<file path="src/rtl/stereo_expander.sv">
// Stereo downward expander / noise gate with an L/R-linked peak envelope.
// Below threshold the gain follows (env/T)^(RATIO-1). It closes after a hold period and reopens at once.
//
// state  | meaning
// IDLE   | waiting for in_valid; samples latched on strobe
// DETECT | linked peak detect, envelope update, power base
// POWER  | RATIO-1 multiply passes building the target gain
// SMOOTH | hold / instant-open / slewed-close gain update
// APPLY  | scale both channels, register outputs, pulse out_valid
module stereo_expander #(
  parameter int THRESH_LOG2    = 11,
  parameter int RATIO          = 2,
  parameter int ATTACK_SHIFT   = 2,
  parameter int RELEASE_SHIFT  = 6,
  parameter int HOLD_SAMPLES   = 480,
  parameter int GAIN_REL_SHIFT = 4
) (
  input  logic        clock,
  input  logic        reset,
  input  logic [15:0] inleft,
  input  logic [15:0] inright,
  input  logic        in_valid,
  output logic [15:0] outleft,
  output logic [15:0] outright,
  output logic        out_valid,
  output logic        busy,
  output logic        overrun,
  output logic [15:0] gain_out
);

  localparam int HW = (HOLD_SAMPLES < 2) ? 1 : $clog2(HOLD_SAMPLES + 1);
  localparam logic [HW-1:0] HOLD_INIT = HW'(HOLD_SAMPLES);
  localparam logic [15:0] THRESH = 16'(1 << THRESH_LOG2);
  localparam logic [15:0] UNITY = 16'h8000;
  localparam logic [1:0] POW_LOAD = 2'((RATIO > 1) ? RATIO - 2 : 0);

  typedef enum logic [2:0] {IDLE, DETECT, POWER, SMOOTH, APPLY} state_t;

  state_t state, state_nxt;

  logic [15:0]   lat_l, lat_r;
  logic [14:0]   env, env_nxt;
  logic [15:0]   base, base_nxt, acc, gain, gain_rel;
  logic [HW-1:0] hold_cnt;
  logic [1:0]    pow_cnt;
  logic [15:0]   neg_l, neg_r, gain_diff, gain_step;
  logic [14:0]   mag_l, mag_r, peak;
  logic [31:0]   prod_pow;
  logic signed [32:0] prod_l, prod_r;
  logic          env_nxt_ge_t, env_ge_t;
  logic          unused_bits;

  always_ff @(posedge clock) begin
    if (!reset) state <= IDLE;
    else        state <= state_nxt;
  end

  always_comb begin
    state_nxt = state;
    case (state)
      IDLE:    if (in_valid) state_nxt = DETECT;
      DETECT:  state_nxt = (RATIO > 1) ? POWER : SMOOTH;
      POWER:   if (pow_cnt == 2'd0) state_nxt = SMOOTH;
      SMOOTH:  state_nxt = APPLY;
      APPLY:   state_nxt = IDLE;
      default: state_nxt = IDLE;
    endcase
  end

  // |-32768| has no 15-bit representation, so it saturates.
  always_comb begin
    neg_l = -lat_l;
    neg_r = -lat_r;
    mag_l = (lat_l == 16'h8000) ? 15'h7fff : (lat_l[15] ? neg_l[14:0] : lat_l[14:0]);
    mag_r = (lat_r == 16'h8000) ? 15'h7fff : (lat_r[15] ? neg_r[14:0] : lat_r[14:0]);
    peak  = (mag_l > mag_r) ? mag_l : mag_r;
    if (peak > env) env_nxt = env + ((peak - env) >> ATTACK_SHIFT);
    else            env_nxt = env - ((env - peak) >> RELEASE_SHIFT);
    env_nxt_ge_t = ({1'b0, env_nxt} >= THRESH);
    env_ge_t     = ({1'b0, env} >= THRESH);
    base_nxt     = env_nxt_ge_t ? UNITY : ({1'b0, env_nxt} << (15 - THRESH_LOG2));
    prod_pow     = acc * base;
    gain_diff    = gain - acc;
    gain_step    = gain_diff >> GAIN_REL_SHIFT;
    if (gain_step == 16'd0) gain_step = 16'd1;
    gain_rel     = gain - gain_step;
    if (gain_rel < acc) gain_rel = acc;
    prod_l       = $signed(lat_l) * $signed({1'b0, gain});
    prod_r       = $signed(lat_r) * $signed({1'b0, gain});
  end

  always_ff @(posedge clock) begin
    if (!reset) begin
      outleft   <= '0;
      outright  <= '0;
      out_valid <= 1'b0;
      overrun   <= 1'b0;
      env       <= '0;
      gain      <= UNITY;
      hold_cnt  <= HOLD_INIT;
      lat_l     <= '0;
      lat_r     <= '0;
      base      <= '0;
      acc       <= UNITY;
      pow_cnt   <= '0;
    end else begin
      out_valid <= 1'b0;
      if (in_valid && state != IDLE) overrun <= 1'b1;
      case (state)
        IDLE: if (in_valid) begin
          lat_l <= inleft;
          lat_r <= inright;
        end
        DETECT: begin
          env     <= env_nxt;
          base    <= base_nxt;
          acc     <= UNITY;
          pow_cnt <= POW_LOAD;
        end
        POWER: begin
          acc     <= prod_pow[30:15];
          pow_cnt <= pow_cnt - 2'd1;
        end
        SMOOTH: begin
          if (env_ge_t) hold_cnt <= HOLD_INIT;
          if (acc >= gain)             gain <= acc;
          else if (hold_cnt != '0)     hold_cnt <= hold_cnt - 1'b1;
          else                         gain <= gain_rel;
        end
        APPLY: begin
          outleft   <= prod_l[30:15];
          outright  <= prod_r[30:15];
          out_valid <= 1'b1;
        end
        default: ;
      endcase
    end
  end

  assign busy     = (state != IDLE);
  assign gain_out = gain;

  assign unused_bits = ^{neg_l[15], neg_r[15], prod_pow[31], prod_pow[14:0],
                         prod_l[32:31], prod_l[14:0], prod_r[32:31], prod_r[14:0]};

endmodule
</file>
<file path="config.mk">
export PLATFORM = ihp-sg13g2
export DESIGN_NAME = stereo_expander
export DESIGN_NICKNAME = d
export VERILOG_FILES = /design/src/rtl/stereo_expander.sv
export SDC_FILE = /design/constraint.sdc
export NUM_CORES = 2
export LEC_CHECK = 0
export BUFFER_PORTS_ARGS = -buffer_cell sg13g2_buf_2
export CAP_MARGIN = 20
export CORE_AREA = 20 20 445 448
export DETAILED_ROUTE_END_ITERATION = 6
export DIE_AREA = 0 0 465 468
export SLEW_MARGIN = 30
export SYNTH_ARGS = -nofsm -noshare
export SYNTH_HDL_FRONTEND = slang
export SYNTH_SLANG_ARGS = --single-unit
export TNS_END_PERCENT = 10
</file>
<file path="constraint.sdc">
create_clock -name clock -period 6 [get_ports clock]
set_clock_uncertainty 0.05 [all_clocks]
set_input_delay 0.6 -clock clock [delete_from_list [all_inputs] [get_ports clock]]
set_output_delay 0.6 -clock clock [all_outputs]
set_load 0.1 [all_outputs]
</file>
<file path="ihp-sg13g2_excerpts/config.mk">
# Excerpt of ihp-sg13g2/config.mk
# A value set with ?= is a default, which the design's own settings replace.
export DONT_USE_CELLS += \
sg13g2_lgcp_1 \
sg13g2_sighold \
sg13g2_slgcp_1 \
sg13g2_dfrbp_2
export MIN_ROUTING_LAYER    ?= Metal2
export MAX_ROUTING_LAYER    ?= Metal5
</file>
<file path="ihp-sg13g2_excerpts/tech.lef">
# Excerpt of ihp-sg13g2/lef/sg13g2_tech.lef
LAYER Metal2
  TYPE ROUTING ;
  DIRECTION VERTICAL ;
  PITCH 0.48 ;
  WIDTH 0.20 ;
END Metal2
LAYER Metal3
  TYPE ROUTING ;
  DIRECTION HORIZONTAL ;
  PITCH 0.42 ;
  WIDTH 0.20 ;
END Metal3
LAYER Metal4
  TYPE ROUTING ;
  DIRECTION VERTICAL ;
  PITCH 0.48 ;
  WIDTH 0.20 ;
END Metal4
LAYER Metal5
  TYPE ROUTING ;
  DIRECTION HORIZONTAL ;
  PITCH 0.42 ;
  WIDTH 0.20 ;
END Metal5
# Excerpt of ihp-sg13g2/lef/sg13g2_stdcell.lef
SITE CoreSite
  CLASS CORE ;
  SIZE 0.48 BY 3.78 ;
END CoreSite
</file>
<file path="ihp-sg13g2_excerpts/setRC.tcl">
# Excerpt of ihp-sg13g2/setRC.tcl
# Resistance in kohm and capacitance in pF, per um of wire. Final timing uses extracted values instead.
set_layer_rc -layer Metal2 -resistance 2.53519E-03 -capacitance 1.69121E-04
set_layer_rc -layer Metal3 -resistance 1.54329E-03 -capacitance 1.82832E-04
set_layer_rc -layer Metal4 -resistance 6.31424E-04 -capacitance 1.66454E-04
set_layer_rc -layer Metal5 -resistance 6.84051E-04 -capacitance 8.57431E-05
set_wire_rc -signal -resistance 2.07259E-03 -capacitance 1.73072E-04
set_wire_rc -clock -resistance 2.48603E-03 -capacitance 1.44812E-04
</file>
<file path="ihp-sg13g2_excerpts/cells.lib">
/* Parts of the Liberty data used for synthesis and timing (excerpt, values as in the source). It
   holds, for a selection of cell families, the type with the most total area after synthesis. Some
   cells of the worst setup path after synthesis are included. Some of that path's arcs have their
   delay table, with only the index points near the path's slews and loads. Where several tables fit
   an arc's edges, the slowest sets its delay; tables that set no delay on this path are left out.
   Other cells, attributes and tables are omitted. */
/* ihp-sg13g2/lib/sg13g2_stdcell_typ_1p20V_25C.lib */
library (sg13g2_stdcell_typ_1p20V_25C) {
  delay_model : table_lookup;
  capacitive_load_unit (1,pf);
  leakage_power_unit : "1pW";
  time_unit : "1ns";
  voltage_unit : "1V";
  nom_temperature : 25;
  nom_voltage : 1.2;
  operating_conditions (sg13g2_stdcell_typ_1p20V_25C) {
    process : 1;
    temperature : 25;
    voltage : 1.2;
  }
  lu_table_template (TIMING_DELAY_7x7ds1) {
    variable_1 : input_net_transition;
    variable_2 : total_output_net_capacitance;
  }
  cell (sg13g2_buf_16) {
    area : 45.36;
    pin (X) {
      direction : "output";
      function : "A";
      timing () {
        related_pin : "A";
        timing_sense : positive_unate;
        timing_type : combinational;
        cell_fall (TIMING_DELAY_7x7ds1) {
          index_1 ("0.0186, 0.0966");
          index_2 ("0.001, 0.3744");
          values ( \
            "0.0631229, 0.12956", \
            "0.100157, 0.167888" \
          );
        }
      }
    }
    pin (A) {
      direction : "input";
      capacitance : 0.0170499;
    }
  }
  cell (sg13g2_dfrbpq_1) {
    area : 48.9888;
    cell_leakage_power : 510.516;
    pin (Q) {
      direction : "output";
      function : "IQ";
    }
    pin (CLK) {
      direction : "input";
      capacitance : 0.00276968;
    }
    pin (D) {
      direction : "input";
      capacitance : 0.00141962;
    }
    pin (RESET_B) {
      direction : "input";
      capacitance : 0.00508666;
    }
    ff (IQ,IQN) {
      clear : "RESET_B'";
      clocked_on : "CLK";
      next_state : "D";
    }
  }
  cell (sg13g2_mux2_2) {
    area : 19.9584;
    pin (X) {
      direction : "output";
      function : "(!S*A0)+(S*A1)";
      timing () {
        related_pin : "S";
        timing_sense : negative_unate;
        timing_type : combinational;
        when : "(A0 * !A1)";
        cell_fall (TIMING_DELAY_7x7ds1) {
          index_1 ("0.0186, 0.0966, 0.174");
          index_2 ("0.001, 0.0468");
          values ( \
            "0.15996, 0.238554", \
            "0.193317, 0.272163", \
            "0.214624, 0.293276" \
          );
        }
      }
    }
    pin (A0) {
      direction : "input";
      capacitance : 0.00277208;
    }
    pin (A1) {
      direction : "input";
      capacitance : 0.00287527;
    }
    pin (S) {
      direction : "input";
      capacitance : 0.00504218;
    }
  }
  cell (sg13g2_nand2_1) {
    area : 7.2576;
    cell_leakage_power : 81.2456;
    pin (Y) {
      direction : "output";
      function : "!(A*B)";
    }
    pin (A) {
      direction : "input";
      capacitance : 0.00288593;
    }
    pin (B) {
      direction : "input";
      capacitance : 0.00297812;
    }
  }
  cell (sg13g2_nand4_1) {
    area : 10.8864;
    pin (Y) {
      direction : "output";
      function : "!(A*B*C*D)";
      timing () {
        related_pin : "B";
        timing_sense : negative_unate;
        timing_type : combinational;
        cell_fall (TIMING_DELAY_7x7ds1) {
          index_1 ("0.0186, 0.0966");
          index_2 ("0.001, 0.0234");
          values ( \
            "0.0712232, 0.249198", \
            "0.0971045, 0.281225" \
          );
        }
      }
    }
    pin (A) {
      direction : "input";
      capacitance : 0.00287103;
    }
    pin (B) {
      direction : "input";
      capacitance : 0.00301034;
    }
    pin (C) {
      direction : "input";
      capacitance : 0.00302907;
    }
    pin (D) {
      direction : "input";
      capacitance : 0.00299934;
    }
  }
  cell (sg13g2_nor2_2) {
    area : 10.8864;
    pin (Y) {
      direction : "output";
      function : "!(A+B)";
      timing () {
        related_pin : "A";
        timing_sense : negative_unate;
        timing_type : combinational;
        cell_fall (TIMING_DELAY_7x7ds1) {
          index_1 ("0.0186, 0.0966, 0.174");
          index_2 ("0.001, 0.0234");
          values ( \
            "0.0236448, 0.0508169", \
            "0.0488899, 0.091966", \
            "0.0630889, 0.119788" \
          );
        }
      }
    }
    pin (A) {
      direction : "input";
      capacitance : 0.00580332;
    }
    pin (B) {
      direction : "input";
      capacitance : 0.00560432;
    }
  }
  cell (sg13g2_o21ai_1) {
    area : 9.072;
    cell_leakage_power : 126.64;
    pin (Y) {
      direction : "output";
      function : "!((A1+A2)*B1)";
    }
    pin (A1) {
      direction : "input";
      capacitance : 0.00337155;
    }
    pin (A2) {
      direction : "input";
      capacitance : 0.0033406;
    }
    pin (B1) {
      direction : "input";
      capacitance : 0.00320963;
    }
  }
  cell (sg13g2_xnor2_1) {
    area : 14.5152;
    cell_leakage_power : 194.767;
    pin (Y) {
      direction : "output";
      function : "!(A^B)";
      timing () {
        related_pin : "B";
        timing_sense : non_unate;
        timing_type : combinational;
        cell_rise (TIMING_DELAY_7x7ds1) {
          index_1 ("0.0186, 0.0966");
          index_2 ("0.001, 0.0234");
          values ( \
            "0.04714, 0.18021", \
            "0.0754391, 0.216223" \
          );
        }
      }
    }
    pin (A) {
      direction : "input";
      capacitance : 0.00562179;
    }
    pin (B) {
      direction : "input";
      capacitance : 0.00508831;
    }
  }
}
</file>
Cells and area after synthesis, for the excerpt's cell types
cells by type
  cell type                      number  area of all instances (um^2)
  xnor2_1                        1006    14602.3
  nand2_1                        1163    8440.6
  dfrbpq_1                       139     6809.4
  o21ai_1                        686     6223.4
  nand4_1                        47      511.7
  buf_16                         2       90.7
  mux2_2                         1       20.0
  nor2_2                         1       10.9
  types not in the excerpt (30)  3668    34942.0
  all cells                      6713    71651.0

Slew, load and delay along the worst setup path after synthesis
OpenSTA, ideal clock, no wires.

launch
  path kind = register -> register
  launch clock arrival = 0.0000 ns

arc by arc
  cell type        pins      transitions   slew at the input (ns)  fanout  load (pF)  arc delay (ns)  output arrival (ns)
  dfrbpq_1         CLK -> Q  rise -> fall  0.0000                  1       0.0036     0.1515          0.1515
  buf_4            A -> X    fall -> fall  0.0218                  10      0.0335     0.0865          0.2381
  nor4_1           B -> Y    fall -> rise  0.0401                  1       0.0027     0.1377          0.3758
  buf_2            A -> X    rise -> rise  0.1090                  8       0.0241     0.1334          0.5092
  nand3b_1         B -> Y    rise -> fall  0.0623                  1       0.0036     0.0862          0.5954
  buf_4            A -> X    fall -> fall  0.0722                  5       0.0148     0.0978          0.6932
  o21ai_1          A2 -> Y   fall -> rise  0.0282                  3       0.0118     0.1383          0.8315
  mux2_2           S -> X    rise -> fall  0.1519                  1       0.0084     0.2213          1.0528
  buf_8            A -> X    fall -> fall  0.0451                  4       0.0138     0.0802          1.1330
  xor2_1           B -> X    fall -> rise  0.0218                  1       0.0031     0.0640          1.1970
  nand4_1          D -> Y    rise -> fall  0.0563                  2       0.0056     0.1322          1.3292
  a221oi_1         C1 -> Y   fall -> rise  0.1050                  3       0.0116     0.1729          1.5022
  [23 not listed]  n/a       n/a           n/a                     n/a     n/a        n/a             n/a
  or2_1            B -> X    fall -> fall  0.0474                  1       0.0084     0.1194          4.2499
  buf_8            A -> X    fall -> fall  0.0440                  9       0.0365     0.0877          4.3376
  nor2_1           B -> Y    fall -> rise  0.0299                  1       0.0058     0.0673          4.4049
  nor2_2           A -> Y    rise -> fall  0.0745                  3       0.0146     0.0652          4.4701
  o21ai_1          A2 -> Y   fall -> rise  0.0443                  1       0.0057     0.1016          4.5717
  nand2_2          A -> Y    rise -> fall  0.0953                  2       0.0079     0.0666          4.6383
  xnor2_1          B -> Y    fall -> rise  0.0493                  1       0.0031     0.0711          4.7094
  nand4_1          B -> Y    rise -> fall  0.0609                  2       0.0045     0.1134          4.8228
  or2_1            B -> X    fall -> fall  0.0910                  1       0.0036     0.1231          4.9460
  buf_4            A -> X    fall -> fall  0.0309                  2       0.0200     0.0816          5.0275
  buf_16           A -> X    fall -> fall  0.0306                  10      0.0327     0.0745          5.1020
  o21ai_1          A1 -> Y   fall -> rise  0.0225                  1       0.0014     0.0711          5.1732

end of the path
  arrival time = 5.1732 ns
  required time = 5.8217 ns
  slack = 0.6486 ns

==> results.sh <==
export IMPL_tightestPinTransition_ns=0.6279
export IMPL_via_per_inst=6.241
export IMPL_violations="max-fanout violations"
export IMPL_netlist_area_um2=71660
export IMPL_ys_warnings_count=1
export IMPL_synth_seq_area_share_pct=9.504
export IMPL_track_usage_pct=10.03
export IMPL_setup_ws_ns=0.1637
export IMPL_vias=43330
export IMPL_setup_violations=0
export IMPL_antenna_cells=0
export IMPL_final_area_um2=75140
export IMPL_routed_wl_um=175200
export IMPL_place_hpwl_um=145700
export IMPL_layout_commonest_cell="nand2_1"
export IMPL_grt_pass1_vias=40640
export IMPL_ys_seq_elements=139
export IMPL_critical_path_class="reg -> reg"
export IMPL_power_density_nw_per_um2=96.28
export IMPL_whs_ns=0.2292
export IMPL_synth_cells=6713
export IMPL_power_leakage_nw=6812
export IMPL_post_route_period_util_pct=97.27
export IMPL_reg2reg_slack_ns=0.16
export IMPL_fp_row_count=112
export IMPL_cts_sinks=139
export IMPL_crit_fanout=7
export IMPL_seq_power_share_pct=19.9
export IMPL_area_growth_pct=4.857
export IMPL_power_internal_mw=4.165
export IMPL_wl_per_cell_um=25.23
export IMPL_fp_dieW_um=465
export IMPL_ir_drop_uv=2979
export IMPL_cts_tree="done"
export IMPL_crit_path_end_kind="register"
export IMPL_slew_viol_final=0
export IMPL_wl_metal2_um=85050
export IMPL_avgSynthCellArea_um2=10.67
export IMPL_drtIter0Drc=2723
export IMPL_route_detailed_drc=0
export IMPL_start_util_pct=39.84
export IMPL_clkTransAtPathRegs_ns=0.02
export IMPL_switching_share_pct=42.33
export IMPL_timing_critical_path_required_ns=6.13
export IMPL_htreeDepth=5
export IMPL_ys_types=38
export IMPL_clock_latency_ns=0.31
export IMPL_gp_congestion=0.5149
export IMPL_rsz0062_at_grt="yes"
export IMPL_cp_data_arrival_time_ns=5.97
export IMPL_period_needed_ns=5.836
export IMPL_finalNetCount=6968
export IMPL_dp_slack_ns=-0.09985
export IMPL_coreArea_um2=179800
export IMPL_drive_above_1_share_pct=3.644
export IMPL_io_pins=86
export IMPL_clkPwrFrac_pct=22.8
export IMPL_startpoint_type="register"
export IMPL_wl_metal4_um=11600
export IMPL_final_cell_mix="1,161 x nand2_1, 1,006 x xnor2_1, 686 x o21ai_1"
export IMPL_slowest_stage="or4_1"
export IMPL_num_tap_cells=0
export IMPL_combPwrFrac_pct=57.3
export IMPL_synth_ff_type="dfrbpq_1"
export IMPL_slew_headroom_pct=74.96
export IMPL_grt_antenna_before_repair=0
export IMPL_finalPower_mw=7.234
export IMPL_ant_nets=0
export IMPL_cts_made_buffers=49
export IMPL_crit_path_max_incr_delay_ns=0.27
export IMPL_dp_cells=6817
export IMPL_grt_max_degree=17
export IMPL_outcome="finished, violations left"
export IMPL_hold_path_class="reg -> reg"
export IMPL_final_hold_viol_count=0
export IMPL_p_switching_mw=3.062
export IMPL_placed_area_um2=72100
export IMPL_numPortBuffers=85
export IMPL_drv_fanout=1
export IMPL_dr_wl_metal3_um=77740
export IMPL_grt_overflow_total=0
export IMPL_first_pass_iters=5
export IMPL_root_buffer="buf_16"
export IMPL_max_freq_ghz=0.1713
export IMPL_clock_path_buffers=3
export IMPL_dieArea_um2=217600
export IMPL_fin_cells=6942
export IMPL_maxCapViolations=0
export IMPL_fp_dieH_um=468
export IMPL_grt_pass1_wl_um=267600
export IMPL_worst_path_most_repeated_cell="o21ai_1"
[metal layers]
layer   global-route usage, %  part of all wire (%)
Metal2                  23.66                    49
Metal3                  16.56                    44
Metal4                 0.4567                   6.6
Metal5                0.08839                  0.45
[flip-flops by register name, summed over array words and instances (netlist names), 2 cells and up]
register / flops
acc: 16
base: 12
env: 15
gain_out: 16
hold_cnt: 9
lat_l: 16
lat_r: 16
outleft: 16
outright: 16
pow_cnt: 2
state: 3
[critical path, delay by kind of cell, from the launching register on]
kind / cells / cell delay (ns)
xor gates and xnor gates: 2 / 0.22
and+or+nand+nor: 13 / 1.86
buffers and inverters: 8 / 0.98
DFF: 1 / 0.20
muxes: 2 / 0.40
AOI/OAI and AO/OA: 15 / 2.01
[cell type report]
cell class | count | area (um^2)
Inverter | 208 | 1132
Clock inverter | 11 | 59.88
Tie cell | 139 | 1009
Sequential cell | 139 | 6813
Timing Repair Buffer | 628 | 4912
Multi-Input combinational cell | 5768 | 58990
Fill cell | 11780 | 104700
Clock buffer | 49 | 2223
[what timing repair did]
action                                  in CTS  in global routing
hold buffers                                 0                  0
setup buffers                                7                 58
resized for setup                            3                 54
pin swaps                                    5                 52
endpoints found under the hold margin        0                  0
endpoints found under the setup margin       7                 24
[power by group through the flow]
stage	sequential [mW]	combinational (mW)	clock, mW
finish	1.44	4.15	1.65
global route	1.45	4.54	1.71
CTS	1.44	3.94	1.66
detailed placement	1.45	3.91	0
global placement	1.44	3.88	0
floorplan	1.39	3.24	0
[stage by stage]
stage	util, %	TNS (ns)
after global routing	41.78	-0.9338
after global placement	40.09	0
after detailed placement	40.09	-0.5932
after CTS	41.40	0
after floorplan	-	0
final	41.78	0
[cells in the mapped netlist, types with 74 or more instances]
master	count	area, um^2
xnor2_1	1006	14600
buf_1	491	3563
nor2b_1	123	1116
inv_1	208	1132
a22oi_1	136	1475
and2_1	281	2549
nand2b_1	179	1624
nor2_1	612	4442
or2_1	216	1960
o21ai_1	686	6223
a21o_1	126	1600
mux2_1	83	1506
nand3_1	116	1052
xor2_1	296	4296
dfrbpq_1	139	6809
a21oi_1	406	3683
buf_2	74	671.3
nand2_1	1163	8441
[worst paths after layout]
kind / start / end / cells after the start
worst max-delay path: lat_r[0] / base[14] / 40
worst min-delay path: overrun / overrun / 2
worst max register to register: lat_r[0] / base[14] / 40
worst min register to register: overrun / overrun / 2
[cells by family (layout without fill, tap and decap cells)]
logic type	count (synthesis)	in the layout	share of synthesized area (%)
other	1	139	0.01013
muxes	85	85	2.183
DFF	139	139	9.504
xor gates and xnor gates	1302	1302	26.38
buffers and inverters	805	896	8.339
and+or+nand+nor	2955	2955	34.01
AOI/OAI and AO/OA	1426	1426	19.58
(Power assumes the default switching activity.)
